--- src/rtl/instr_assembler_pkg.sv ---
// Shared types and opcode classification for the SM83 instruction assembler.
package instr_assembler_pkg;

  typedef logic [7:0] opcode8_t;

  localparam opcode8_t OP_PREFIX_CB = 8'hCB;

  typedef enum logic [1:0] {
    S_OPC    = 2'd0,
    S_CB     = 2'd1,
    S_IMM_LO = 2'd2,
    S_IMM_HI = 2'd3
  } asm_state_t;

  typedef struct packed {
    opcode8_t    opcode;
    logic        is_cb;
    logic [15:0] imm;
    logic [1:0]  len;
    logic [15:0] pc;
    logic        illegal;
  } instr_rec_t;

  // Total instruction length in bytes for an unprefixed first byte.
  function automatic logic [1:0] instr_len(opcode8_t op);
    if (op inside {8'h01, 8'h11, 8'h21, 8'h31, 8'h08,
                   8'hC2, 8'hC3, 8'hC4, 8'hCA, 8'hCC, 8'hCD,
                   8'hD2, 8'hD4, 8'hDA, 8'hDC, 8'hEA, 8'hFA})
      return 2'd3;
    if (op inside {8'h06, 8'h0E, 8'h16, 8'h1E, 8'h26, 8'h2E, 8'h36, 8'h3E,
                   8'h10, 8'h18, 8'h20, 8'h28, 8'h30, 8'h38,
                   8'hC6, 8'hCE, 8'hD6, 8'hDE, 8'hE6, 8'hEE, 8'hF6, 8'hFE,
                   8'hE0, 8'hF0, 8'hE8, 8'hF8})
      return 2'd2;
    return 2'd1;
  endfunction

  // Opcodes with no defined SM83 instruction.
  function automatic logic is_illegal_op(opcode8_t op);
    return op inside {8'hD3, 8'hDB, 8'hDD, 8'hE3, 8'hE4, 8'hEB,
                      8'hEC, 8'hED, 8'hF4, 8'hFC, 8'hFD};
  endfunction

endpackage

--- src/rtl/instr_assembler_if.sv ---
// Fetch-side byte handshake plus decode-side instruction record handshake.
interface instr_assembler_if;
  logic        in_valid;
  logic [7:0]  in_byte;
  logic        in_ready;
  logic        flush;
  logic [15:0] flush_pc;
  logic        out_valid;
  logic        out_ready;
  logic [7:0]  out_opcode;
  logic        out_is_cb;
  logic [15:0] out_imm;
  logic [1:0]  out_len;
  logic [15:0] out_pc;
  logic        out_illegal;

  modport slave (
    input  in_valid, in_byte, flush, flush_pc, out_ready,
    output in_ready, out_valid, out_opcode, out_is_cb, out_imm, out_len,
           out_pc, out_illegal
  );

  modport master (
    output in_valid, in_byte, flush, flush_pc, out_ready,
    input  in_ready, out_valid, out_opcode, out_is_cb, out_imm, out_len,
           out_pc, out_illegal
  );
endinterface

--- src/rtl/instr_rec_fifo.sv ---
// Circular queue of instruction records with synchronous clear and registered count.
module instr_rec_fifo
  import instr_assembler_pkg::*;
#(
  parameter int DEPTH = 4,
  localparam int AW = $clog2(DEPTH),
  localparam int CW = AW + 1
) (
  input  logic          clk,
  input  logic          rst_n,
  input  logic          clear,
  input  logic          push,
  input  instr_rec_t    din,
  input  logic          pop,
  output instr_rec_t    dout,
  output logic [CW-1:0] count
);

  instr_rec_t        mem [DEPTH];
  logic [AW-1:0]     wr_ptr, rd_ptr;
  logic              pop_ok;

  // A pop on an empty queue is ignored; pushes are only offered when not full.
  assign pop_ok = pop && (count != '0);
  assign dout   = mem[rd_ptr];

  // Storage, pointers and occupancy; clear wins over any push/pop that cycle.
  always_ff @(posedge clk or negedge rst_n) begin
    if (!rst_n) begin
      for (int i = 0; i < DEPTH; i++) mem[i] <= '0;
      wr_ptr <= '0;
      rd_ptr <= '0;
      count  <= '0;
    end else if (clear) begin
      wr_ptr <= '0;
      rd_ptr <= '0;
      count  <= '0;
    end else begin
      if (push) begin
        mem[wr_ptr] <= din;
        wr_ptr      <= wr_ptr + 1'b1;
      end
      if (pop_ok) rd_ptr <= rd_ptr + 1'b1;
      count <= count + CW'(push) - CW'(pop_ok);
    end
  end

endmodule

--- src/rtl/instr_assembler.sv ---
// Gathers SM83 opcode bytes into whole instruction records with PC tracking.
module instr_assembler
  import instr_assembler_pkg::*;
#(
  parameter int          DEPTH    = 4,
  parameter logic [15:0] PC_RESET = 16'h0100
) (
  input logic            clk,
  input logic            rst_n,
  instr_assembler_if.slave bus
);

  localparam int CW = $clog2(DEPTH) + 1;

  asm_state_t    state_q, state_d;
  opcode8_t      opc_q;
  logic [7:0]    imm_lo_q;
  logic          need_hi_q;
  logic [15:0]   start_pc_q, pc_q;
  logic          accept, push, full;
  instr_rec_t    rec, head;
  logic [CW-1:0] count;

  assign full         = (count == CW'(DEPTH));
  assign bus.in_ready = !full && !bus.flush;
  assign accept       = bus.in_valid && bus.in_ready;

  // State register; a redirect always restarts at an opcode boundary.
  always_ff @(posedge clk or negedge rst_n) begin
    if (!rst_n)         state_q <= S_OPC;
    else if (bus.flush) state_q <= S_OPC;
    else                state_q <= state_d;
  end

  // Next state and the record pushed on the byte that completes an instruction.
  always_comb begin
    state_d = state_q;
    push    = 1'b0;
    rec     = '0;
    if (accept) begin
      case (state_q)
        S_OPC: begin
          if (bus.in_byte == OP_PREFIX_CB)           state_d = S_CB;
          else if (instr_len(bus.in_byte) != 2'd1)   state_d = S_IMM_LO;
          else begin
            push        = 1'b1;
            rec.opcode  = bus.in_byte;
            rec.len     = 2'd1;
            rec.pc      = pc_q;
            rec.illegal = is_illegal_op(bus.in_byte);
          end
        end
        S_CB: begin
          push       = 1'b1;
          rec.opcode = bus.in_byte;
          rec.is_cb  = 1'b1;
          rec.len    = 2'd2;
          rec.pc     = start_pc_q;
          state_d    = S_OPC;
        end
        S_IMM_LO: begin
          if (need_hi_q) state_d = S_IMM_HI;
          else begin
            push       = 1'b1;
            rec.opcode = opc_q;
            rec.imm    = {8'h00, bus.in_byte};
            rec.len    = 2'd2;
            rec.pc     = start_pc_q;
            state_d    = S_OPC;
          end
        end
        S_IMM_HI: begin
          push       = 1'b1;
          rec.opcode = opc_q;
          rec.imm    = {bus.in_byte, imm_lo_q};
          rec.len    = 2'd3;
          rec.pc     = start_pc_q;
          state_d    = S_OPC;
        end
        default: state_d = S_OPC;
      endcase
    end
  end

  // PC counter and partial-instruction latches.
  always_ff @(posedge clk or negedge rst_n) begin
    if (!rst_n) begin
      pc_q       <= PC_RESET;
      start_pc_q <= '0;
      opc_q      <= '0;
      imm_lo_q   <= '0;
      need_hi_q  <= 1'b0;
    end else if (bus.flush) begin
      pc_q <= bus.flush_pc;
    end else if (accept) begin
      pc_q <= pc_q + 16'd1;
      if (state_q == S_OPC) begin
        start_pc_q <= pc_q;
        opc_q      <= bus.in_byte;
        need_hi_q  <= (instr_len(bus.in_byte) == 2'd3);
      end
      if (state_q == S_IMM_LO) imm_lo_q <= bus.in_byte;
    end
  end

  instr_rec_fifo #(.DEPTH(DEPTH)) u_fifo (
    .clk   (clk),
    .rst_n (rst_n),
    .clear (bus.flush),
    .push  (push),
    .din   (rec),
    .pop   (bus.out_ready),
    .dout  (head),
    .count (count)
  );

  assign bus.out_valid   = (count != '0);
  assign bus.out_opcode  = head.opcode;
  assign bus.out_is_cb   = head.is_cb;
  assign bus.out_imm     = head.imm;
  assign bus.out_len     = head.len;
  assign bus.out_pc      = head.pc;
  assign bus.out_illegal = head.illegal;

endmodule

--- src/flat_wrapper.sv ---
// flat-port wrapper written by rule: the top's interface ports become plain ports
module instr_assembler_flat import instr_assembler_pkg::*;
#(
  parameter int          DEPTH    = 4,
  parameter logic [15:0] PC_RESET = 16'h0100
)
  (clk, rst_n, bus_in_valid, bus_in_byte, bus_flush, bus_flush_pc, bus_out_ready, bus_in_ready, bus_out_valid, bus_out_opcode, bus_out_is_cb, bus_out_imm, bus_out_len, bus_out_pc, bus_out_illegal);
  instr_assembler_if bus_i ();
  input logic clk;
  input logic rst_n;
  input wire logic [$bits(bus_i.in_valid)-1:0] bus_in_valid;
  input wire logic [$bits(bus_i.in_byte)-1:0] bus_in_byte;
  input wire logic [$bits(bus_i.flush)-1:0] bus_flush;
  input wire logic [$bits(bus_i.flush_pc)-1:0] bus_flush_pc;
  input wire logic [$bits(bus_i.out_ready)-1:0] bus_out_ready;
  output wire logic [$bits(bus_i.in_ready)-1:0] bus_in_ready;
  output wire logic [$bits(bus_i.out_valid)-1:0] bus_out_valid;
  output wire logic [$bits(bus_i.out_opcode)-1:0] bus_out_opcode;
  output wire logic [$bits(bus_i.out_is_cb)-1:0] bus_out_is_cb;
  output wire logic [$bits(bus_i.out_imm)-1:0] bus_out_imm;
  output wire logic [$bits(bus_i.out_len)-1:0] bus_out_len;
  output wire logic [$bits(bus_i.out_pc)-1:0] bus_out_pc;
  output wire logic [$bits(bus_i.out_illegal)-1:0] bus_out_illegal;
  assign bus_i.in_valid = bus_in_valid;
  assign bus_i.in_byte = bus_in_byte;
  assign bus_i.flush = bus_flush;
  assign bus_i.flush_pc = bus_flush_pc;
  assign bus_i.out_ready = bus_out_ready;
  assign bus_in_ready = bus_i.in_ready;
  assign bus_out_valid = bus_i.out_valid;
  assign bus_out_opcode = bus_i.out_opcode;
  assign bus_out_is_cb = bus_i.out_is_cb;
  assign bus_out_imm = bus_i.out_imm;
  assign bus_out_len = bus_i.out_len;
  assign bus_out_pc = bus_i.out_pc;
  assign bus_out_illegal = bus_i.out_illegal;
  instr_assembler #(.DEPTH(DEPTH), .PC_RESET(PC_RESET)) u_core (.clk(clk), .rst_n(rst_n), .bus(bus_i));
endmodule
--- config.mk ---
export PLATFORM = ihp-sg13g2
export DESIGN_NAME = instr_assembler_flat
export DESIGN_NICKNAME = d
export VERILOG_FILES = /design/src/rtl/instr_assembler_pkg.sv /design/src/rtl/instr_assembler_if.sv /design/src/rtl/instr_rec_fifo.sv /design/src/rtl/instr_assembler.sv /design/src/flat_wrapper.sv
export SDC_FILE = /design/constraint.sdc
export NUM_CORES = 1
export LEC_CHECK = 0
export BUFFER_PORTS_ARGS = -buffer_cell sg13g2_buf_2
export CAP_MARGIN = 10
export CELL_PAD_IN_SITES_DETAIL_PLACEMENT = 1
export CELL_PAD_IN_SITES_GLOBAL_PLACEMENT = 1
export CORE_AREA = 30 30 248 251
export DETAILED_ROUTE_END_ITERATION = 12
export DIE_AREA = 0 0 278 281
export PLACE_DENSITY = 0.77
export SETUP_SLACK_MARGIN = 0.5
export SLEW_MARGIN = 40
export SYNTH_ARGS = -nofsm -noshare
export SYNTH_HDL_FRONTEND = slang
export SYNTH_HIERARCHICAL = 1
export SYNTH_SLANG_ARGS = --single-unit
--- constraint.sdc ---
create_clock -name clk -period 2 [get_ports clk]
set_input_delay 0.2 -clock clk [delete_from_list [all_inputs] [get_ports clk]]
set_output_delay 0.2 -clock clk [all_outputs]
set_load 0.01 [all_outputs]
==> metrics.md, run 1 <==
| Metric | Value |
|---|---|
| Syn. warnings | 5 |
| Pin count of the biggest net entering global routing | 9 |
| Placeable core region | 0.04767 mm² |
| Maximum achievable frequency | 603.5 MHz |
| Arrival time at the worst endpoint | 1.82 ns |
| Metal2 layer wirelength in the final routing | 23.80 mm |
| Routed wl Metal3 | 18.22 mm |
| Startpoint type of the worst setup path | input port |
| Ys flop type | sg13g2_dfrbpq_1 |
| Main area contributors after synthesis | sg13g2_dfrbpq_1 (54%), sg13g2_mux2_1 (18%), sg13g2_mux4_1 (8.0%) |
| Detailed-route wire length | 43.22 mm |
| DRC | 0 |
| Clock-pin slew on the worst setup and hold paths | 0.03 ns |
| Die H | 281 µm |
| Effective utilization at floorplan | 44.18% |
| Path class of the lowest-slack min-delay path | input port to flop |
| CP Class | input port to flop |
| Unique cell type count in the Yosys netlist | 36 |
| Count leader, synth | sg13g2_dfrbpq_1 |
| Post-DP HPWL | 29.33 mm |
| Total clock buffers created by CTS | 39 |
| Data required time at the worst endpoint | 2.17 ns |
| Avg Vias per Cell | 7.110 |
| Cells after synthesis | 849 |
| Drt wl/cell | 39.55 µm |
| Mapped Area | 0.02106 mm² |
| P_leak | 1538 nW |
| Worst-margin pin slew | 0.3397 ns |
| Final Cycle Share | 82.86% |
| Top-level port count | 75 |
| Total non-filler cell area in the finished layout | 0.02489 mm² |
| Clock Root Buffer | sg13g2_buf_8 |
| Final count of pins violating max slew | 0 |
| Clock latency on the worst-skew pair | 0.30 ns |
| Global-route usage over all layers | 6.831% |
| Clock sink count | 234 |
| Number of antenna violations at the first check in global routing | 0 |
| Cell Count Post-Placement | 1004 |
| Final hold vios | 0 |
| TritonCTS clock tree | done |
| Worst-case setup slack after placement | 0.05596 ns |
| Post-layout net count | 1121 |
| Number of nets with antenna violations after routing | 0 |
| Site Rows | 58 |
| Number of max-fanout violations in the final report | 0 |
| Die Footprint | 0.07812 mm² |
| Flop and latch count out of synthesis | 234 |
| Critical Path Sink Type | flop |
| Buffers added on ports | 74 |
| Setup slack of the critical path after layout | 0.3429 ns |
| Final core area utilization | 52.22% |
| Post-Layout Cell Count | 1093 |
| Starting DRT DRC Count | 398 |
| Min cycle time layout | 1.657 ns |
| Number of global-route vias before repair | 8399 |
| Area overhead of the layout relative to synthesis | 18.20% |
| Total iterations of the first detailed-routing run | 4 |
| Run status | finished clean |
| Rel. slew slack | 86.45% |
| Global-route wire length before repair | 62.60 mm |
| VDD IR max | 0.007484 V |
| Post-Syn Area per Cell | 24.81 µm² |
| Maximum buffer depth of the clock tree | 3 |
| Maximum capacitance violations | 0 |
| CTS H-tree lvls | 3 |
| GR Overflow Total | 0 |
| Ranking of synthesized cells by instance count | sg13g2_dfrbpq_1 (234), sg13g2_mux2_1 (212), sg13g2_nand2_1 (55) |
| Final setup violation count | 0 |
| Area share of the leading cell type in the synthesized netlist | 54.43% |
| Routability congestion estimate | 0.4870 |
| Area of placed instances | 0.02170 mm² |
| Setup repair after global routing missed its margin | true |
| Post-route setup TNS | 0 ns |
| Library cell occupying the most area in the post-synthesis netlist | sg13g2_dfrbpq_1 |
| Cell area power density | 485.3 mW/mm² |
| Fraction of layout cells with a size suffix above 1 | 20.86% |
| Horizontal die dimension | 278 µm |
| Well-Tap Cells | 0 |
| ANT cells | 0 |
| Clock Skew | 0.01421 ns |
| Part of the Yosys area used for sequential elements | 54.43% |
| Post-synth net total | 878 |
| Metal4 wire length | 1.138 mm |
| Crit-path max FO | 8 |
| Via total after detailed routing | 7771 |
timing repair:
| item | CTS | global route |
|---|---|---|
| endpoints found under the setup margin | 218 | 219 |
| pin swaps | 10 | 4 |
| setup buffers | 22 | 25 |
| hold buffers | 0 | 0 |
| resized for setup | 62 | 54 |
registers in the layout, indices dropped and copies added, names as in the netlist:
register and cells:
u_core/imm_lo_q 8, u_core/need_hi_q 1, u_core/opc_q 8, u_core/pc_q 16, u_core/start_pc_q 16, u_core/state_q 2
u_core/u_fifo/count 3, u_core/u_fifo/mem 176, u_core/u_fifo/rd_ptr 2, u_core/u_fifo/wr_ptr 2
per-stage QoR:
step,total power [W],hold slack [ns]
CTS,0.01205,0.04715
floorplan,0.007597,0.2626
detailed placement,0.007904,0.3003
global route,0.01237,0.04215
finish,0.01208,0.07257
global placement,0.007878,0.2767
routing by layer:
layer / GRT usage [%] / vias up / share of wire, %
Metal4: 0 / 2 / 2.6
Metal1: - / 3820 / -
Metal2: 17.34 / 3815 / 55
Metal5: 0 / - / 0.16
Metal3: 10.61 / 134 / 42
critical path: stages:
cell	delay [ns]
sg13g2_buf_2	0.06
sg13g2_buf_2	0.12
sg13g2_nor3_1	0.13
sg13g2_nor3_1	0.07
sg13g2_o21ai_1	0.12
sg13g2_nand3_1	0.16
sg13g2_o21ai_1	0.18
sg13g2_nand2b_2	0.12
sg13g2_buf_1	0.11
sg13g2_nor3_2	0.12
sg13g2_buf_8	0.16
sg13g2_buf_8	0.11
sg13g2_mux2_1	0.17
layout make-up:
type	instances	area, µm²
Sequential cell	234	11470
Inverter	25	136.1
Timing Repair Buffer	262	3313
Fill cell	2767	22780
Clock buffer	42	1709
Multi-Input combinational cell	530	8261
path summary, 6_finish.rpt:
path                                         from                      to  slack (ns)  cells past startpoint
setup / recovery                   bus_in_byte[1]   u_core/u_fifo/mem[83]        0.34                     13
hold / removal                   bus_flush_pc[14]         u_core/pc_q[14]        0.07                      3
setup reg to reg           u_core/u_fifo/count[0]   u_core/u_fifo/mem[83]        0.35                     10
hold reg to reg              u_core/start_pc_q[8]    u_core/start_pc_q[8]        0.31                      2
max in group asynchronous                   rst_n  u_core/u_fifo/mem[155]        1.13                      4
min in group asynchronous                   rst_n    u_core/start_pc_q[5]        0.18                      1
power by group:
part / total [W] / internal [W] / switching (W)
sequential: 0.00699 / 0.00683 / 0.000163
clock: 0.00415 / 0.00272 / 0.00142
combinational: 0.000944 / 0.000536 / 0.000408
placed cells by master, fill, tap and decap left out, drive strengths merged, types with 17 or more instances in the layout:
master,instances
mux2,212
nand2,63
mux4,44
nor3,17
o21ai,50
buf,304
inv,25
dfrbpq,234
a22oi,18
kinds of logic (layout without fill, tap and decap cells):
logic type             Yosys count  after routing  share of synthesized area, %
AO/OA/AOI/OAI                   93             93                         4.374
XOR/XNOR                        17             17                         1.172
buffers and inverters           85            329                         6.557
flip-flops                     234            234                         54.43
multiplexers                   256            256                         26.23
AND/OR/NAND/NOR                164            164                         7.237
No activity file was read; power rests on OpenSTA's default activity.
==> inputs of run 2 (changes only) <==
Settings changed: PLACE_DENSITY 0.77 to 0.8.
Clock period 2 ns to 1.4 ns, I/O delays scaled along.
==> run 2 against run 1 <==
  * Flip-flop and latch count stayed put
  * Final area grew 4.6%
  * Global-route usage rose by 1.0 points
  * First-iteration DRC count grew 68%
  * The flow now finishes with violations (negative setup slack)
  * Clock skew fell by 0.0056 ns
  * Highest routed layer is now Metal4
  * Critical endpoint is now u_core/u_fifo/mem[61]
  * Largest cell class unchanged
==> metrics.md, run 2 (same netlist as run 1, synthesis figures left out) <==
| Metric | Value |
|---|---|
| Metal4 wire length | 2.124 mm (+87%) |
| Metal4 Track Usage GR | 0.2327% (+0.23 points) |
| HP Start | bus_flush_pc[2] |
| Horizontal die dimension | 278 µm (unchanged) |
| Run status | finished, violations left |
| GR Overflow Total | 0 (unchanged) |
| Number of max-fanout violations in the final report | 0 (unchanged) |
| FF-to-FF Start | u_core/u_fifo/count[1] |
| Launch point of the worst path | u_core/u_fifo/count[1] |
| Maximum buffer depth of the clock tree | 3 (unchanged) |
| Clock sink count | 234 (unchanged) |
| Metal2 layer wirelength in the final routing | 27.97 mm (+18%) |
| Post-layout net count | 1169 (+4.3%) |
| Via total after detailed routing | 8474 (+9.0%) |
| R2r worst-path depth | 11 (+1) |
| Die Footprint | 0.07812 mm² (unchanged) |
| Fraction of layout cells with a size suffix above 1 | 25.42% (+4.6 points) |
| Worst-path cell chain | nor2_2 -> a21o_1 -> or4_1 -> o21ai_1 -> nand2b_2 -> buf_1 -> nor3_2 -> buf_1 -> buf_8 -> buf_2 -> mux2_1 |
| Final hold vios | 0 (unchanged) |
| Setup slack of the critical path after layout | -0.3453 ns (-0.6882 ns) |
| Number of flip-flops under the largest register name | 176 (unchanged) |
| Worst-case setup slack after placement | -0.3514 ns (-0.4074 ns) |
| Routed wl Metal3 | 19.68 mm (+8.0%) |
| Clock-pin slew on the worst setup and hold paths | 0.03 ns (about the same) |
| Largest reg by FF count | u_core/u_fifo/mem |
| Number of nets with antenna violations after routing | 0 (unchanged) |
| Clock network power share | 34.0% (-0.3 points) |
| Placeable core region | 0.04767 mm² (unchanged) |
| Number of filler cells placed in the layout | 2703 (-2.3%) |
| Final Cycle Share | 124.7% |
| Well-Tap Cells | 0 (unchanged) |
| Final setup violation count | 181 (+181) |
| Critical Path Sink Type | flop |
| Clock Root Buffer | sg13g2_buf_8 |
| Total clock buffers created by CTS | 39 (unchanged) |
| Rel. slew slack | 86.39% (about the same) |
| Area of placed instances | 0.02249 mm² (+3.7%) |
| DRC | 0 (unchanged) |
| Number of global-route vias before repair | 8747 (+4.1%) |
| Data required time at the worst endpoint | 1.57 ns (-0.60 ns) |
| Worst-margin pin slew | 0.3412 ns (+0.001514 ns) |
| P_leak | 1480 nW (-3.8%) |
| Path class of the lowest-slack min-delay path | input port to flop |
| Combinational share of power | 9.0% (+1.2 points) |
| Register-to-register path setup slack | -0.35 ns (-0.70 ns) |
| Number of antenna violations at the first check in global routing | 0 (unchanged) |
| Effective utilization at floorplan | 44.18% (unchanged) |
| Sw Share | 17.17% (+0.66 points) |
| Area overhead of the layout relative to synthesis | 23.68% |
| Maximum capacitance violations | 0 (unchanged) |
| CP Class | flop to flop |
| FF-to-FF End | u_core/u_fifo/mem[61] |
| Drt wl/cell | 43.62 µm (+10%) |
| Total non-filler cell area in the finished layout | 0.02605 mm² (+4.6%) |
| Delay of the slowest cell on the worst path | 0.22 ns (+0.04 ns) |
| Clock Skew | 0.008614 ns (-0.005598 ns) |
| Most prevalent standard cell on the critical path | sg13g2_buf_1 |
| TritonCTS clock tree | done |
| Crit-path max FO | 4 (-4) |
| Final count of pins violating max slew | 0 (unchanged) |
| Crit-path slowest cell | sg13g2_or4_1 |
| Post-route worst hold slack | 0.01547 ns (-0.05710 ns) |
| Internal Power | 0.01454 W (+44%) |
| Avg Vias per Cell | 7.427 (+4.5%) |
| Global-route track usage on Metal2 | 21.05% (+3.7 points) |
| Site Rows | 58 (unchanged) |
| Min cycle time layout | 1.745 ns |
| Commonest non-fill, non-tap cells in the layout | sg13g2_dfrbpq_1 (225), sg13g2_mux2_1 (212), sg13g2_buf_1 (113) |
| Buffers added on ports | 74 (unchanged) |
| Top-level port count | 75 (unchanged) |
| CTS H-tree lvls | 3 (unchanged) |
| Setup repair after global routing missed its margin | true |
| Cell area power density | 674.0 mW/mm² (+39%) |
| Total iterations of the first detailed-routing run | 5 (+1) |
| Routability congestion estimate | 0.4711 (-3.3%) |
| Global-route wire length before repair | 70.85 mm (+13%) |
| Count of cells along the worst hold path | 3 (unchanged) |
| Arrival time at the worst endpoint | 1.92 ns (+0.10 ns) |
| Switching power summed over all nets | 0.003014 W (+51%) |
| Violations in the final reports | negative setup slack |
| Maximum achievable frequency | 573.0 MHz |
| Pin count of the biggest net entering global routing | 9 (unchanged) |
| Post-DP HPWL | 30.77 mm (+4.9%) |
| Reg power frac | 57.0% (-0.9 points) |
| Clock latency on the worst-skew pair | 0.30 ns (about the same) |
| Hold worst-path end | u_core/pc_q[2] |
| Most frequent standard cell in the layout excluding fill and tap cells | sg13g2_dfrbpq_1 |
| Startpoint type of the worst setup path | flop |
| Global-route usage over all layers | 7.855% (+1.0 points) |
| Detailed-route wire length | 49.77 mm (+15%) |
| Starting DRT DRC Count | 670 (+68%) |
| VDD IR max | 0.007426 V (-0.78%) |
| Gr busiest metal | Metal2 |
| Die H | 281 µm (unchanged) |
| Metal3 Use GR | 11.13% (+0.51 points) |
| ANT cells | 0 (unchanged) |
| Biggest regs | u_core/u_fifo/mem (176), u_core/pc_q (16), u_core/start_pc_q (16) |
[run 2: layout make-up]
type / count / area, µm² / area share [%]
Clock buffer: 42 / 1709 / 6.562
Timing Repair Buffer: 310 / 4365 / 16.76
Multi-Input combinational cell: 530 / 8352 / 32.07
Inverter: 25 / 139.7 / 0.5364
Sequential cell: 234 / 11480 / 44.08
[run 2: how the worst max path moves through the flow]
stage                              to  slack, ns  cells after the start
3_5_place_dp   u_core/u_fifo/mem[147]      -0.35                     10
6_report        u_core/u_fifo/mem[61]      -0.35                     11
5_1_grt         u_core/u_fifo/mem[57]      -0.38                     11
3_3_place_gp   u_core/u_fifo/mem[103]      -0.34                     10
2_1_floorplan  u_core/u_fifo/mem[126]      -0.20                     12
4_1_cts         u_core/u_fifo/mem[20]      -0.17                      9
[run 2: critical path, delay by kind of cell (launching register included)]
kind                   cells  cell delay [ns]
and+or+nand+nor            4             0.53
muxes                      1             0.16
buffers and inverters      4             0.44
DFF                        1             0.21
AOI/OAI and AO/OA          2             0.30
[run 2: what timing repair did]
action,in CTS,in global routing
setup buffers,34,18
hold buffers,0,3
setup endpoints to repair,280,280
pin swaps,17,21
hold endpoints to repair,0,3
gates resized for setup,121,37
[run 2: layer usage]
| metal | part of all wire (%) | up-vias |
|---|---|---|
| Metal5 | 0 | - |
| Metal4 | 4.3 | 0 |
| Metal3 | 40 | 271 |
| Metal2 | 56 | 4299 |
| Metal1 | - | 3904 |
[run 2: metrics by stage]
| stage | power [W] | instances | TNS [ns] | util, % |
|---|---|---|---|---|
| finish | 0.01755 | 1141 | -47.68 | 54.64 |
| global route | 0.01793 | 1141 | -56.79 | 54.64 |
| CTS | 0.01737 | 1120 | -23.71 | 53.60 |
| detailed placement | 0.01137 | 1044 | -49.38 | 47.18 |
| global placement | 0.01131 | 1044 | -45.77 | 47.18 |
| floorplan | 0.01087 | 849 | -31.03 | - |
[run 2: power groups by stage]
stage / clock (W) / combinational [W] / sequential (W)
CTS: 0.00590 / 0.00149 / 0.00998
global placement: 0 / 0.00128 / 0.0100
detailed placement: 0 / 0.00132 / 0.0100
floorplan: 0 / 0.000905 / 0.00997
finish: 0.00597 / 0.00158 / 0.0100
global route: 0.00619 / 0.00169 / 0.0100
==> inputs of run 3 (changes only) <==
--- a/config.mk
+++ b/config.mk
@@ -6,12 +6,13 @@
 export NUM_CORES = 1
 export LEC_CHECK = 0
+export ABC_AREA = 1
 export BUFFER_PORTS_ARGS = -buffer_cell sg13g2_buf_2
 export CAP_MARGIN = 10
 export CELL_PAD_IN_SITES_DETAIL_PLACEMENT = 1
 export CELL_PAD_IN_SITES_GLOBAL_PLACEMENT = 1
-export CORE_AREA = 30 30 248 251
+export CORE_AREA = 30 30 249 252
 export DETAILED_ROUTE_END_ITERATION = 12
-export DIE_AREA = 0 0 278 281
-export PLACE_DENSITY = 0.8
+export DIE_AREA = 0 0 279 282
+export PLACE_DENSITY = 0.82
 export SETUP_SLACK_MARGIN = 0.5
 export SLEW_MARGIN = 40
==> constraint.sdc (replaced) <==
create_clock -name clk -period 1.4 [get_ports clk]
set_input_delay 0.14 -clock clk [delete_from_list [all_inputs] [get_ports clk]]
set_output_delay 0.14 -clock clk [all_outputs]
set_load 0.005 [all_outputs]
==> run 3 against run 2 <==
  * The flow still finishes with violations (negative setup slack)
  * Sequential power rose by 8%
  * Die area rose by 0.72%
  * Flip-flop and latch count stayed put
  * Synthesized cell count is 53% higher
  * Clock power grew 4.0%
  * Clock skew up 0.0065 ns
  * Critical endpoint is now u_core/u_fifo/mem[23]
==> metrics.md, run 3 <==
| Metric | Value |
|---|---|
| Run status | finished, violations left |
| Violations in the final reports | negative setup slack |
| Biggest regs | u_core/u_fifo/mem (176), u_core/pc_q (16), u_core/start_pc_q (16) |
| Flop and latch count out of synthesis | 234 (unchanged) |
| Post-layout net count | 1722 (+47%) |
| Arrival time at the worst endpoint | 1.95 ns (+0.03 ns) |
| Commonest non-fill, non-tap cells in the layout | sg13g2_o21ai_1 (258), sg13g2_dfrbpq_1 (226), sg13g2_nand2_1 (208) |
| ANT cells | 0 (unchanged) |
| Area overhead of the layout relative to synthesis | 51.16% |
| Final count of pins violating max slew | 0 (unchanged) |
| Crit-path slowest cell | sg13g2_o21ai_1 |
| Post-DP HPWL | 36.93 mm (+20%) |
| Post-Syn Area per Cell | 15.75 µm² (-36%) |
| HP Start | bus_flush_pc[14] |
| Largest reg by FF count | u_core/u_fifo/mem |
| Main area contributors after synthesis | sg13g2_dfrbpq_1 (56%), sg13g2_nand2_1 (13%), sg13g2_o21ai_1 (11%) |
| Hold worst-path end | u_core/pc_q[14] |
| Maximum capacitance violations | 0 (unchanged) |
| Clock-pin slew on the worst setup and hold paths | 0.03 ns (about the same) |
| Min cycle time layout | 1.839 ns (+0.09370 ns) |
| Starting DRT DRC Count | 1180 (+76%) |
| Via total after detailed routing | 12880 (+52%) |
| TritonCTS clock tree | done |
| Maximum buffer depth of the clock tree | 3 (unchanged) |
| Cell Count Post-Placement | 1544 (+48%) |
| CP Class | input port to flop |
| Final hold vios | 0 (unchanged) |
| Buffers & Inverters on Critical Path | 6 (+2) |
| Final setup violation count | 213 (+18%) |
| Effective utilization at floorplan | 42.67% (-1.5 points) |
| Register-to-register path setup slack | -0.43 ns (-0.08 ns) |
| DRC | 0 (unchanged) |
| Area share of the leading cell type in the synthesized netlist | 56.11% (+1.7 points) |
| Post-route setup TNS | -53.67 ns (-5.990 ns) |
| Clock sink count | 234 (unchanged) |
| Number of flip-flops under the largest register name | 176 (unchanged) |
| Detailed-route wire length | 78.19 mm (+57%) |
| Clock Skew | 0.01512 ns (+0.006505 ns) |
| R2r worst-path depth | 11 (unchanged) |
| Post-synth net total | 1326 (+51%) |
| Cells after synthesis | 1297 (+53%) |
| FF-to-FF End | u_core/u_fifo/mem[23] |
| Number of global-route vias before repair | 12020 (+37%) |
| Final core area utilization | 64.50% (+9.9 points) |
| VDD IR max | 0.01378 V (+86%) |
| Global-route usage over all layers | 10.66% (+2.8 points) |
| Rel. slew slack | 87.87% (+1.5 points) |
| Maximum achievable frequency | 543.8 MHz (-5.1%) |
| Post-route worst hold slack | 0.04307 ns (+0.02761 ns) |
| Fraction of layout cells with a size suffix above 1 | 37.54% (+12 points) |
| FF-to-FF Start | u_core/state_q[0] |
| Syn. warnings | 5 (unchanged) |
| Delay of the slowest cell on the worst path | 0.22 ns (about the same) |
| Path class of the lowest-slack min-delay path | input port to flop |
| Count leader, synth | sg13g2_nand2_1 |
| Clock latency on the worst-skew pair | 0.31 ns (about the same) |
| Horizontal die dimension | 279 µm (+0.36%) |
| Clock Root Buffer | sg13g2_buf_8 |
| Cell area power density | 727.2 mW/mm² (+7.9%) |
| Buffers added on ports | 74 (unchanged) |
| Metal2 layer wirelength in the final routing | 40.06 mm (+43%) |
| Die Footprint | 0.07868 mm² (+0.72%) |
| Cell class contributing the biggest share of worst-path delay | simple AND/OR/NAND/NOR gates |
| Setup repair after global routing missed its margin | true |
| Top-level port count | 75 (unchanged) |
| Routed wl Metal3 | 30.13 mm (+53%) |
| Most frequent standard cell in the layout excluding fill and tap cells | sg13g2_o21ai_1 |
| Crit-path max FO | 8 (+4) |
| Avg Vias per Cell | 7.602 (+2.4%) |
| Part of the Yosys area used for sequential elements | 56.11% (+1.7 points) |
| Data required time at the worst endpoint | 1.51 ns (-0.06 ns) |
| Worst-margin pin slew | 0.3042 ns (-0.03698 ns) |
| Count of cells along the worst hold path | 3 (unchanged) |
| Critical Path Sink Type | flop |
| Startpoint type of the worst setup path | input port |
| P_leak | 1176 nW (-21%) |
| Number of max-fanout violations in the final report | 0 (unchanged) |
| Global-route wire length before repair | 97.31 mm (+37%) |
| GR Overflow Total | 0 (unchanged) |
| Library cell occupying the most area in the post-synthesis netlist | sg13g2_dfrbpq_1 |
| Well-Tap Cells | 0 (unchanged) |
| Unique cell type count in the Yosys netlist | 30 (-17%) |
| Ys flop type | sg13g2_dfrbpq_1 |
| Site Rows | 58 (unchanged) |
| Routability congestion estimate | 0.4935 (+4.8%) |
| Setup slack of the critical path after layout | -0.4390 ns (-0.09370 ns) |
| Number of nets with antenna violations after routing | 0 (unchanged) |
| Number of antenna violations at the first check in global routing | 0 (unchanged) |
| Mapped Area | 0.02043 mm² (-3.0%) |
| Post-Layout Cell Count | 1694 (+48%) |
| Metal4 wire length | 7.949 mm (+270%) |
| Total clock buffers created by CTS | 39 (unchanged) |
| CTS H-tree lvls | 3 (unchanged) |
| Ranking of synthesized cells by instance count | sg13g2_nand2_1 (373), sg13g2_o21ai_1 (258), sg13g2_dfrbpq_1 (234) |
| Pin count of the biggest net entering global routing | 9 (unchanged) |
| Die H | 282 µm (+0.36%) |
| Placeable core region | 0.04788 mm² (+0.44%) |
| Total iterations of the first detailed-routing run | 5 (unchanged) |
| Drt wl/cell | 46.16 µm (+5.8%) |
| Final Cycle Share | 131.4% (+6.7 points) |
| Worst-path cell chain | buf_2 -> inv_8 -> nor2_2 -> nand3_1 -> o21ai_1 -> nand2_2 -> nand2_2 -> nor3_2 -> and2_1 -> nand3_1 -> nand2_2 -> inv_4 -> nor2_2 -> nand3_1 -> buf_8 -> buf_16 -> buf_16 -> o21ai_1 |
-- run 3: cell types whose count changed after synthesis, moves of 10 or more --
cell / previous run / this run
sg13g2_nand2_1: 55 / 373
sg13g2_mux2_1: 212 / 0
sg13g2_o21ai_1: 50 / 258
sg13g2_a21oi_1: 14 / 94
sg13g2_inv_1: 25 / 83
sg13g2_mux4_1: 44 / 0
sg13g2_a22oi_1: 18 / 58
sg13g2_nand3_1: 7 / 25
sg13g2_buf_1: 15 / 32
sg13g2_buf_16: 17 / 0
sg13g2_buf_2: 16 / 31
sg13g2_nor2_1: 15 / 30
sg13g2_nand4_1: 15 / 5
sg13g2_xor2_1: 11 / 1
-- run 3: report_power, final --
| group | internal, W | switching [W] |
|---|---|---|
| Combinational | 0.00284 | 0.00263 |
| Sequential | 0.0103 | 0.000508 |
| Clock | 0.00390 | 0.00231 |
-- run 3: worst max path at each step --
stage | startpoint | end | slack (ns) | cells after the start
floorplan | bus_in_byte[5] | u_core/u_fifo/mem[124] | -0.17 | 19
finish | bus_in_byte[2] | u_core/u_fifo/mem[23] | -0.44 | 18
global placement | bus_in_byte[5] | u_core/u_fifo/mem[85] | -0.39 | 17
CTS | u_core/u_fifo/count[0] | u_core/u_fifo/mem[77] | -0.11 | 14
detailed placement | bus_in_byte[5] | u_core/u_fifo/mem[77] | -0.47 | 17
global route | u_core/u_fifo/count[0] | u_core/u_fifo/mem[24] | -0.49 | 13
-- run 3: worst reg2reg max path: cells and delay by family, from the launching register on --
family | cells | stage delay (ns)
simple gates | 6 | 0.86
buf+inv | 4 | 0.34
compound gates | 1 | 0.22
flops | 1 | 0.21
-- run 3: per-stage QoR --
stage / power (W) / worst slack [ns] / area (µm²)
floorplan: 0.01211 / -0.1737 / 21070
CTS: 0.02073 / -0.1078 / 28180
detailed placement: 0.01329 / -0.4740 / 22770
global route: 0.02292 / -0.4866 / 30880
global placement: 0.01316 / -0.3857 / 22770
finish: 0.02246 / -0.4390 / 30880
-- run 3: layer usage --
| metal | part of all wire [%] | track usage (%) | vias up |
|---|---|---|---|
| Metal5 | 0.072 | 0 | - |
| Metal4 | 10 | 0.9683 | 11 |
| Metal3 | 39 | 15.15 | 948 |
| Metal2 | 51 | 27.86 | 6571 |
| Metal1 | - | - | 5347 |
-- run 3: timing repair --
item / CTS / global route
setup buffers: 70 / 38
hold buffers: 0 / 0
pin swaps: 55 / 71
gates resized for setup: 403 / 287
setup endpoints to repair: 279 / 280
cloned: 0 / 0
-- run 3: layout make-up --
type,count,area (µm²)
clock buffer,42,1709
inverter,90,656.8
fill,2822,17000
timing repair buffer,439,8515
multi-input combinational,889,8526
sequential,234,11480
-- run 3: cell families after synthesis --
family	synth area share [%]
simple gates	17.76
compound gates	18.78
flops	56.11
buf+inv	6.989
xor+xnor	0.3552
